File: config.mk
export PLATFORM = asap7
export DESIGN_NAME = fetch_ctrl
export DESIGN_NICKNAME = d
export VERILOG_FILES = /design/src/rtl/fetch_ctrl.sv
export SDC_FILE = /design/constraint.sdc
export NUM_CORES = 1
export LEC_CHECK = 0
export ABC_AREA = 1
export BUFFER_PORTS_ARGS = -buffer_cell BUFx3_ASAP7_75t_R
export CORE_MARGIN = 1
export CORE_UTILIZATION = 53
export CORNER = TC
export DETAILED_ROUTE_END_ITERATION = 8
export PLACE_DENSITY = 0.81
export SLEW_MARGIN = 30
export SYNTH_ARGS = -nofsm -noshare
export SYNTH_HDL_FRONTEND = slang
export SYNTH_SLANG_ARGS = --single-unit
File: constraint.sdc
# times in ps, capacitances in fF
create_clock -name clk -period 300 [get_ports clk]
set_input_delay 15 -clock clk [delete_from_list [all_inputs] [get_ports clk]]
set_output_delay 15 -clock clk [all_outputs]
set_load 3 [all_outputs]
File: src/rtl/fetch_ctrl.sv
// fetch_ctrl: single-outstanding instruction fetch controller.
//
// Walks IDLE -> REQ -> WAIT -> HOLD. It issues one request at the current
// PC, waits for the response, then presents the instruction to decode until
// decode accepts it (stall low). A redirect reloads the PC from any state
// except IDLE. A response that was already requested when the redirect
// arrived is dropped through the kill flag.
//
// Optional feature macro: FETCH_CTRL_MISALIGN_TRAP_EN
//   defined   : a misaligned redirect target fetches from TRAP_VEC and
//               pulses trap_valid for one cycle.
//   undefined : a misaligned redirect target is force-aligned and
//               trap_valid stays 0.
//
// Ports:
//   clk            in   clock, rising edge
//   reset          in   synchronous reset, active low
//   imem_req       out  fetch request (high in REQ)
//   imem_addr      out  fetch address (= PC)
//   imem_gnt       in   request accepted by memory
//   imem_rvalid    in   response valid
//   imem_rdata     in   response instruction word
//   stall          in   decode back-pressure (holds the presented instruction)
//   redirect_valid in   branch/jump redirect strobe
//   redirect_pc    in   redirect target
//   if_valid       out  if_instr/if_pc valid for decode
//   if_instr       out  fetched instruction (registered)
//   if_pc          out  address of if_instr (registered)
//   trap_valid     out  misaligned-redirect trap pulse (registered)
module fetch_ctrl #(
  parameter int unsigned          XLEN     = 32,
  parameter logic [XLEN-1:0]      RESET_PC = 32'h0000_0000,
  parameter logic [XLEN-1:0]      TRAP_VEC = 32'h0000_0100
) (
  input  logic            clk,
  input  logic            reset,
  output logic            imem_req,
  output logic [XLEN-1:0] imem_addr,
  input  logic            imem_gnt,
  input  logic            imem_rvalid,
  input  logic [31:0]     imem_rdata,
  input  logic            stall,
  input  logic            redirect_valid,
  input  logic [XLEN-1:0] redirect_pc,
  output logic            if_valid,
  output logic [31:0]     if_instr,
  output logic [XLEN-1:0] if_pc,
  output logic            trap_valid
);

`ifdef FETCH_CTRL_MISALIGN_TRAP_EN
  localparam logic TRAP_EN = 1'b1;
`else
  localparam logic TRAP_EN = 1'b0;
`endif

  typedef enum logic [1:0] {
    ST_IDLE = 2'd0,
    ST_REQ  = 2'd1,
    ST_WAIT = 2'd2,
    ST_HOLD = 2'd3
  } state_t;

  localparam logic [XLEN-1:0] PC_STEP = {{(XLEN-3){1'b0}}, 3'd4};

  state_t          state_q, state_d;
  logic [XLEN-1:0] pc_q, pc_d;
  logic            kill_q, kill_d;
  logic            if_valid_q, if_valid_d;
  logic [31:0]     if_instr_q, if_instr_d;
  logic [XLEN-1:0] if_pc_q, if_pc_d;
  logic            trap_q, trap_d;
  logic            misaligned_s;
  logic [XLEN-1:0] redir_target_s;

  // Redirect target selection; trap vector replaces misaligned targets only when trapping is built in.
  always_comb begin
    misaligned_s = (redirect_pc[1:0] != 2'b00);
    if (TRAP_EN && misaligned_s) begin
      redir_target_s = TRAP_VEC;
    end else begin
      redir_target_s = {redirect_pc[XLEN-1:2], 2'b00};
    end
  end

  // State register and all datapath flops, synchronous active-low reset.
  always_ff @(posedge clk) begin
    if (!reset) begin
      state_q    <= ST_IDLE;
      pc_q       <= RESET_PC;
      kill_q     <= 1'b0;
      if_valid_q <= 1'b0;
      if_instr_q <= 32'h0000_0000;
      if_pc_q    <= {XLEN{1'b0}};
      trap_q     <= 1'b0;
    end else begin
      state_q    <= state_d;
      pc_q       <= pc_d;
      kill_q     <= kill_d;
      if_valid_q <= if_valid_d;
      if_instr_q <= if_instr_d;
      if_pc_q    <= if_pc_d;
      trap_q     <= trap_d;
    end
  end

  // Next-state and next-datapath logic; redirect outranks everything outside IDLE.
  always_comb begin
    state_d    = state_q;
    pc_d       = pc_q;
    kill_d     = kill_q;
    if_valid_d = if_valid_q;
    if_instr_d = if_instr_q;
    if_pc_d    = if_pc_q;
    trap_d     = 1'b0;

    if ((state_q != ST_IDLE) && redirect_valid) begin
      trap_d = TRAP_EN & misaligned_s;
    end else begin
      trap_d = 1'b0;
    end

    case (state_q)
      ST_IDLE: begin
        state_d = ST_REQ;
      end
      ST_REQ: begin
        if (redirect_valid) begin
          pc_d = redir_target_s;
          if (imem_gnt) begin
            // The accepted request is for the old PC: its response must be dropped.
            kill_d  = 1'b1;
            state_d = ST_WAIT;
          end else begin
            state_d = ST_REQ;
          end
        end else if (imem_gnt) begin
          state_d = ST_WAIT;
        end else begin
          state_d = ST_REQ;
        end
      end
      ST_WAIT: begin
        if (redirect_valid) begin
          pc_d = redir_target_s;
          if (imem_rvalid) begin
            kill_d  = 1'b0;
            state_d = ST_REQ;
          end else begin
            kill_d  = 1'b1;
            state_d = ST_WAIT;
          end
        end else if (imem_rvalid) begin
          if (kill_q) begin
            kill_d  = 1'b0;
            state_d = ST_REQ;
          end else begin
            if_instr_d = imem_rdata;
            if_pc_d    = pc_q;
            if_valid_d = 1'b1;
            pc_d       = pc_q + PC_STEP;
            state_d    = ST_HOLD;
          end
        end else begin
          state_d = ST_WAIT;
        end
      end
      ST_HOLD: begin
        if (redirect_valid) begin
          pc_d       = redir_target_s;
          if_valid_d = 1'b0;
          state_d    = ST_REQ;
        end else if (!stall) begin
          if_valid_d = 1'b0;
          state_d    = ST_REQ;
        end else begin
          state_d = ST_HOLD;
        end
      end
      default: begin
        state_d    = ST_IDLE;
        kill_d     = 1'b0;
        if_valid_d = 1'b0;
      end
    endcase
  end

  // Output decode from the registered state and flops.
  always_comb begin
    imem_req   = (state_q == ST_REQ);
    imem_addr  = pc_q;
    if_valid   = if_valid_q;
    if_instr   = if_instr_q;
    if_pc      = if_pc_q;
    trap_valid = trap_q;
  end

endmodule

==> flow_summary.ini, run 1 <==
[logic_synthesis]
synth_seq_area_share = 0.361
async_flop_share = 0
ys_dominant_reg_cell = DFFHQNx1
yosys.area.top_type = DFFHQNx1
yosys_warnings = 1
synthDistinctLibCells = 31
synth_cells = 653
synthesis.area_um2 = 77.6
synth.top_cell.area_share = 0.361
ys_ff_latch = 96
ys_top_cells_by_area = DFFHQNx1 36%, NAND2x1 10%, OA211x2 9.8%
syn_avg_cell_area_um2 = 0.119

[worst_hold_path]
hold_depth = 5
min_from = redirect_pc[10]
whs_endpoint = imem_addr[10]
hp-class = input pin to flop

[sta]
fin_crit_sh = 0.967
max_freq_mhz = 3450
maxSlewHeadroom = 0.541
final-setup-viol-count = 0
finalHoldViolations = 0
slew_viol_final = 0
tightest_slew_ps = 147
finClkSkew_ps = 4.52
tns_ps = 0
min_period_ps = 290
grt_setup_unrepaired = false

[finish]
final_cell_mix = 171 x BUFx3, 102 x INVx1, 95 x DFFHQNx1, 90 x NAND2x1, 77 x BUFx2
area_delta_synth_final_pct = 27.8
drive_above_1_share = 0.455
final_cells = 970
finalNetCount = 948
final_common_cell = BUFx3
antenna_cells_inserted = 0

[floorplanning]
coreArea_um2 = 143
die_x_um = 14.1
io-pin-count = 169
rows = 44
die_h_um = 14.1
die_area_um2 = 199
initial_utilization = 0.543

[critical_path]
rr_worst_depth = 8
startpoint_type = flop
r2r-start = state_q[0]
crit_arrival_ps = 345
required_ps = 355
worstSetupPathType = flop to flop
worst-path-max-fanout = 37
reg2reg_to = imem_addr[23]
reg2reg_slack_ps = 10
endpoint_kind = flop

[global_routing]
grt.total_usage = 0.108
grt_max_degree = 70
grt_pass1_vias = 6090
grt_overflow_total = 0
grt_pass1_wl_um = 2800

[route]
drcViolationCount = 0
routed-wl-m4_um = 220
wl_m2_um = 659
via_per_inst = 6.56
vias = 6360
ant_nets = 0
m3_length_um = 824
drtIter0Drc = 169
wl_um = 1780
dr.pass1.iters = 4
wire_per_inst_um = 1.84

[placed_design]
gp_congestion = 0.593
dp_hpwl_um = 1290
io_buffers = 161
dp.cells = 877

[power]
switching_share = 0.306
pwr-share-clk = 0.250
pwr-share-comb = 0.231
p_seq_frac = 0.520
p_int_uw = 567
p_per_area_nw_per_um2 = 8230
p_sw_uw = 250
fin_total_pwr_uw = 816
leakage_uw = 0.0988
ir_drop_v = 0.00262

[cts]
h-tree-depth = 3
clk_latency_ps = 66
clk_pin_slew_ps = 29
cts_buffers = 9
root_buffer = BUFx4
clk_path_buf_depth = 2
cts.sinks = 96
cts_tree = done

[flow_run]
maxCapViolCount = 0

[outcome]
status = finished, final reports clean
==> per-stage QoR <==
| stage | cell area, um^2 | util | worst slack [ps] | hold WS, ps |
|---|---|---|---|---|
| after floorplan | 77.8 | - | 43.3 | 29.3 |
| after global placement | 91.9 | 0.642 | 21.3 | 48.2 |
| after detailed placement | 91.9 | 0.642 | 13.4 | 49.6 |
| after CTS | 98.7 | 0.690 | 4.81 | 0.847 |
| after global routing | 99.2 | 0.693 | 4.64 | 0.716 |
| final | 99.2 | 0.693 | 9.90 | 2.85 |
==> per-layer routing <==
layer / track usage / part of all wire
M4: 0.0374 / 0.12
M7: 0 / 0
M6: 0 / 0
M5: 0.0380 / 0.043
M2: 0.241 / 0.37
M3: 0.212 / 0.46
==> logic make-up (layout without fill, tap and decap cells) <==
group	Yosys count	count (layout)	synth area share
other	1	5	0.000563
buffers and inverters	149	374	0.113
DFF	96	96	0.361
xor gates and xnor gates	2	2	0.00413
AOI/OAI and AO/OA	171	171	0.247
and+or+nand+nor	234	234	0.275
==> worst max-delay path by stage <==
stage / start / endpoint / depth (start not counted)
after floorplan: imem_addr[2] / imem_addr[26] / 8
after global placement: state_q[0] / imem_addr[12] / 8
after detailed placement: state_q[0] / imem_addr[12] / 8
after CTS: state_q[0] / imem_addr[12] / 8
after global routing: state_q[0] / imem_addr[12] / 8
final: state_q[0] / imem_addr[23] / 8
==> worst max-delay path, stage by stage, from the launching register on <==
cell and delay, ps:
DFFHQNx1 70, INVx2 21, OA21x2 29, AOI21x1 20, BUFx6f 39, OA21x2 36
OAI21x1 12, AOI21x1 13, BUFx2 20
==> cell usage after synthesis, types with 5 or more instances <==
library cell,number
AND2x2,27
AND3x1,7
AO21x1,22
AOI21x1,33
BUFx2,24
BUFx3,9
BUFx6f,7
DFFHQNx1,96
INVx1,102
NAND2x1,90
NOR2x1,58
NOR2x2,5
OA211x2,65
OA21x2,22
OAI21x1,25
OR3x1,34
==> state kept, by name, summed over array words and instances (netlist names) <==
| signal | cells |
|---|---|
| if_instr | 32 |
| if_pc | 30 |
| if_valid | 1 |
| imem_addr | 30 |
| kill_q | 1 |
| state_q | 2 |
==> timing repair <==
item,in CTS,in global routing
setup buffers,0,1
hold buffers,73,4
resized for setup,0,2
endpoints found under the hold margin,62,4
setup endpoints to repair,0,7
==> area by class of cell <==
type | instances | area (um^2)
Multi-Input combinational cell | 407 | 40.9
Clock buffer | 11 | 1.15
Timing Repair Buffer | 253 | 21.3
Fill cell | 747 | 43.9
Inverter | 106 | 4.69
Sequential cell | 96 | 28.0
Tie cell | 5 | 0.219
Tap cell | 88 | 2.57
Clock inverter | 4 | 0.350
==> power by group through the flow <==
| stage | Sequential, uW | Combinational (uW) | Clock [uW] |
|---|---|---|---|
| finish | 424 | 189 | 204 |
| CTS | 424 | 187 | 206 |
| global route | 425 | 197 | 216 |
| detailed placement | 441 | 169 | 0 |
| floorplan | 437 | 121 | 0 |
| global placement | 440 | 167 | 0 |
No activity file was read; power rests on OpenSTA's default activity.
==> run 2, diff against run 1 <==
- CORE_UTILIZATION: 53 -> 54
- PLACE_DENSITY: 0.81 -> 0.82
==> flow_summary.ini, run 2 (synthesis gave the netlist of run 1 again) <==
[route]
wl_m2_um = 689
wire_per_inst_um = 1.90
vias = 6435
dr.pass1.iters = 3
m3_length_um = 878
wl_um = 1830
via_per_inst = 6.66
drtIter0Drc = 173
routed-wl-m4_um = 185
drcViolationCount = 0
ant_nets = 0

[critical_path]
crit_start = state_q[1]
crit_family = buffers and inverters
r2r-start = state_q[1]
crit_arrival_ps = 362
worst-path-max-fanout = 39
rr_worst_depth = 8
worstSetupPathType = flop to flop
cp-endpoint = imem_addr[9]
slowest_stage = DFFHQNx1
endpoint_kind = flop
critPathMaxStageDelay_ps = 76
worst_path_most_repeated_cell = AND3x1
reg2reg_slack_ps = -7
path_buf_inv = 3
cp_cell_sequence = INVx1, AND3x1, BUFx10, AND3x1, AO21x1, NAND2x1, AOI21x1, BUFx2
cp.depth = 8
reg2reg_to = imem_addr[9]
startpoint_type = flop
required_ps = 355

[global_routing]
grt.total_usage = 0.112
grt_overflow_total = 0
grt_pass1_vias = 5963
grt_pass1_wl_um = 2840
grt_max_degree = 60

[sta]
finalHoldViolations = 0
setup_slack_ps = -6.58
tightest_slew_ps = 100
final-setup-viol-count = 1
min_period_ps = 307
finClkSkew_ps = 5.18
slew_viol_final = 0
grt_setup_unrepaired = false
fin_crit_sh = 1.02
max_freq_mhz = 3260
maxSlewHeadroom = 0.688

[cts]
h-tree-depth = 3
clk_path_buf_depth = 2
cts_buffers = 9
clk_pin_slew_ps = 30
root_buffer = BUFx4
postCtsSetupBuffers = 0
clk_latency_ps = 68
cts.sinks = 96
cts_tree = done

[power]
leakage_uw = 0.0989
p_int_uw = 612
pwr-share-comb = 0.216
ir_drop_v = 0.00329
pwr-share-clk = 0.293
p_sw_uw = 253
switching_share = 0.293
p_per_area_nw_per_um2 = 8710
p_seq_frac = 0.491

[finish]
final_common_cell = BUFx3
postLayoutCoreUtil = 0.701
antenna_cells_inserted = 0
final_cells = 966
drive_above_1_share = 0.451
final_cell_mix = 169 x BUFx3, 102 x INVx1, 96 x DFFHQNx1, 90 x NAND2x1, 76 x BUFx2
area_delta_synth_final_pct = 28.0
largest_register_ff_count = 32
finalNetCount = 943

[worst_hold_path]
hp-class = input pin to flop
min_from = redirect_pc[6]

[placed_design]
dp_hpwl_um = 1280
gp_congestion = 0.592
dp.cells = 875
io_buffers = 161

[floorplanning]
die_h_um = 14.0
die_area_um2 = 196
rows = 44
die_x_um = 14.0
initial_utilization = 0.548
io-pin-count = 169
coreArea_um2 = 142

[flow_run]
maxCapViolCount = 0

[outcome]
violations = setup timing
status = finished with violations
## run 2: cell types whose count changed in the layout (fill, tap and decap cells not counted)
cell / change
BUFx10: +3
BUFx2: -1
BUFx24: +1
BUFx3: -2
BUFx6f: -3
DFFHQNx1: +1
DFFHQNx2: -1
INVx3: -1
INVx5: -2
INVx6: +1
## run 2: area by class of cell
cell class | instances | area [um^2]
Sequential cell | 96 | 28.0
Tie cell | 5 | 0.219
Timing Repair Buffer | 248 | 21.0
Fill cell | 723 | 42.4
Clock buffer | 14 | 1.87
Inverter | 106 | 4.69
Tap cell | 88 | 2.57
Clock inverter | 2 | 0.190
Multi-Input combinational cell | 407 | 40.9
## run 2: timing repair
item,in CTS,in global routing
resized for setup,0,1
endpoints found under the setup margin,0,4
hold buffers,71,4
endpoints found under the hold margin,61,4
## run 2: worst min-delay path by stage
stage                          to  slack [ps]  cells after the start
floorplan            imem_addr[2]          29                      2
global placement     imem_addr[2]          48                      3
detailed placement   imem_addr[2]          49                      3
CTS                 imem_addr[11]         0.2                      5
global route         imem_addr[6]         0.6                      4
finish               imem_addr[6]           3                      4
## run 2: worst min-delay path: stages
cell    delay [ps]
BUFx2           15
BUFx3           16
AO21x1          19
OA21x2          23
## run 2: power by group through the flow
stage          combinational [uW]  clock (uW)  sequential, uW
2_1_floorplan                 121           0             437
3_3_place_gp                  166           0             441
3_5_place_dp                  169           0             441
4_1_cts                       185         254             424
5_1_grt                       194         265             426
6_report                      187         253             425
## run 2: per-layer routing
layer,vias to the layer above,track usage,part of all wire
M1,2541,-,-
M2,3387,0.250,0.38
M3,418,0.223,0.48
M4,89,0.0321,0.10
M5,0,0.0397,0.043
M6,0,0,0
M7,-,0,0
## run 2: stage by stage
stage	TNS, ps	cell area (um^2)	hold WS (ps)	setup slack [ps]	power (uW)
global route	0	99.4	0.587	0.302	885
detailed placement	0	91.8	48.7	11.3	610
floorplan	0	77.8	29.3	43.3	558
CTS	0	99.0	0.158	6.66	864
global placement	0	91.8	48.3	20.9	607
finish	-6.58	99.4	3.10	-6.58	865
==> run 3, diff against run 2 <==
- CAP_MARGIN: not set -> 20
- CORE_ASPECT_RATIO: not set -> 1.2
- CORE_MARGIN: 1 -> 3
==> flow_summary.ini, run 3 (synthesis gave the netlist of run 1 again) <==
[sta]
tns_ps = 0
final-setup-viol-count = 0
slew_viol_final = 0
finClkSkew_ps = 5.05
fin_crit_sh = 0.928
setup_slack_ps = 21.5
max_freq_mhz = 3590
maxSlewHeadroom = 0.693
grt_setup_unrepaired = false
finalHoldViolations = 0
tightest_slew_ps = 98.2
min_period_ps = 279

[power]
leakage_uw = 0.0994
pwr-share-clk = 0.290
p_seq_frac = 0.491
p_int_uw = 607
p_sw_uw = 257
ir_drop_v = 0.00723
p_per_area_nw_per_um2 = 8640
fin_total_pwr_uw = 864
switching_share = 0.297
pwr-share-comb = 0.219

[critical_path]
worstSetupPathType = flop to flop
required_ps = 354
worst-path-max-fanout = 59
startpoint_type = flop
endpoint_kind = flop
crit_arrival_ps = 332

[placed_design]
dp_hpwl_um = 1680
preCtsSetupSlack_ps = 9.81
io_buffers = 161
gp_congestion = 0.546

[cts]
root_buffer = BUFx4
postCtsSetupBuffers = 0
cts_tree = done
cts.sinks = 96
clk_pin_slew_ps = 30
cts_buffers = 9
clk_path_buf_depth = 2
clk_latency_ps = 66
h-tree-depth = 3

[global_routing]
grt_overflow_total = 0
grt.total_usage = 0.0782
grt_max_degree = 60
grt_pass1_wl_um = 3260
grt_pass1_vias = 6078

[flow_run]
maxCapViolCount = 0

[finish]
seq_area_um2 = 28.0
fillCellCount = 737
largest_register_ff_count = 32
final_cell_mix = 167 x BUFx3, 102 x INVx1, 95 x DFFHQNx1, 90 x NAND2x1, 76 x BUFx2
area_delta_synth_final_pct = 28.8
finalNetCount = 945
antenna_cells_inserted = 0
drive_above_1_share = 0.453
final_common_cell = BUFx3
multi_input_area_um2 = 40.9

[floorplanning]
rows = 47
io-pin-count = 169
coreArea_um2 = 138
initial_utilization = 0.561
die_h_um = 19.1
die_area_um2 = 324
die_x_um = 16.9

[outcome]
status = finished, final reports clean

[route]
drcViolationCount = 0
ant_nets = 0
drtIter0Drc = 176
dr.pass1.iters = 4
vias = 6401
wl_um = 2150
via_per_inst = 6.57
wire_per_inst_um = 2.21

[worst_hold_path]
hp-class = input pin to flop
==> run 3: metrics by stage <==
step / cells / hold WS, ps / util / area, um^2
5_1_grt: 974 / 0.0618 / 0.722 / 100
3_3_place_gp: 882 / 47.3 / 0.665 / 92.1
4_1_cts: 970 / 0.0812 / 0.720 / 99.6
6_report: 974 / 2.28 / 0.722 / 100
2_1_floorplan: 657 / 29.3 / - / 77.8
3_5_place_dp: 882 / 47.3 / 0.665 / 92.1
==> run 3: worst paths after layout <==
path | to | slack, ps | start | cells after the start
setup / recovery | imem_addr[20] | 21 | state_q[1] | 7
hold / removal | imem_addr[26] | 2 | redirect_pc[26] | 5
setup reg to reg | imem_addr[20] | 21 | state_q[1] | 7
hold reg to reg | if_pc[17] | 76 | if_pc[17] | 2
==> run 3: timing repair <==
action / 4_1_cts / 5_1_grt
hold buffers: 72 / 4
resized for setup: 0 / 2
endpoints found under the hold margin: 63 / 4
setup endpoints to repair: 0 / 5
==> run 3: power groups by stage <==
| stage | registers, uW | clock network [uW] | logic, uW |
|---|---|---|---|
| final | 424 | 250 | 189 |
| after global routing | 425 | 264 | 199 |
| after CTS | 424 | 252 | 190 |
| after detailed placement | 441 | 0 | 172 |
| after global placement | 441 | 0 | 170 |
| after floorplan | 437 | 0 | 121 |
==> run 3: layout make-up <==
class,instances,share of cell area
clock inverters,4,0.00569
clock buffers,12,0.0168
inverters,106,0.0470
well taps,94,0.0274
tie cells,5,0.00219
repair buffers,250,0.212
flip-flops and latches,96,0.280
multi-input cells,407,0.409
==> run 3: critical path, cell delays in order (launching register included) <==
cell and delay (ps):
DFFHQNx2 75, NOR2x2 28, NAND2x2 22, BUFx6f 51, NOR2x1 33, NAND2x1 19
AOI21x1 12, NOR2x1 14
==> run 3: metal layers <==
metal / vias to the layer above / track usage / wire, um
M4: 100 / 0.0324 / 266
M2: 3349 / 0.162 / 742
M7: - / 0 / 0
M1: 2545 / - / -
M6: 0 / 0 / 0
M3: 405 / 0.153 / 1000
M5: 2 / 0.0335 / 144
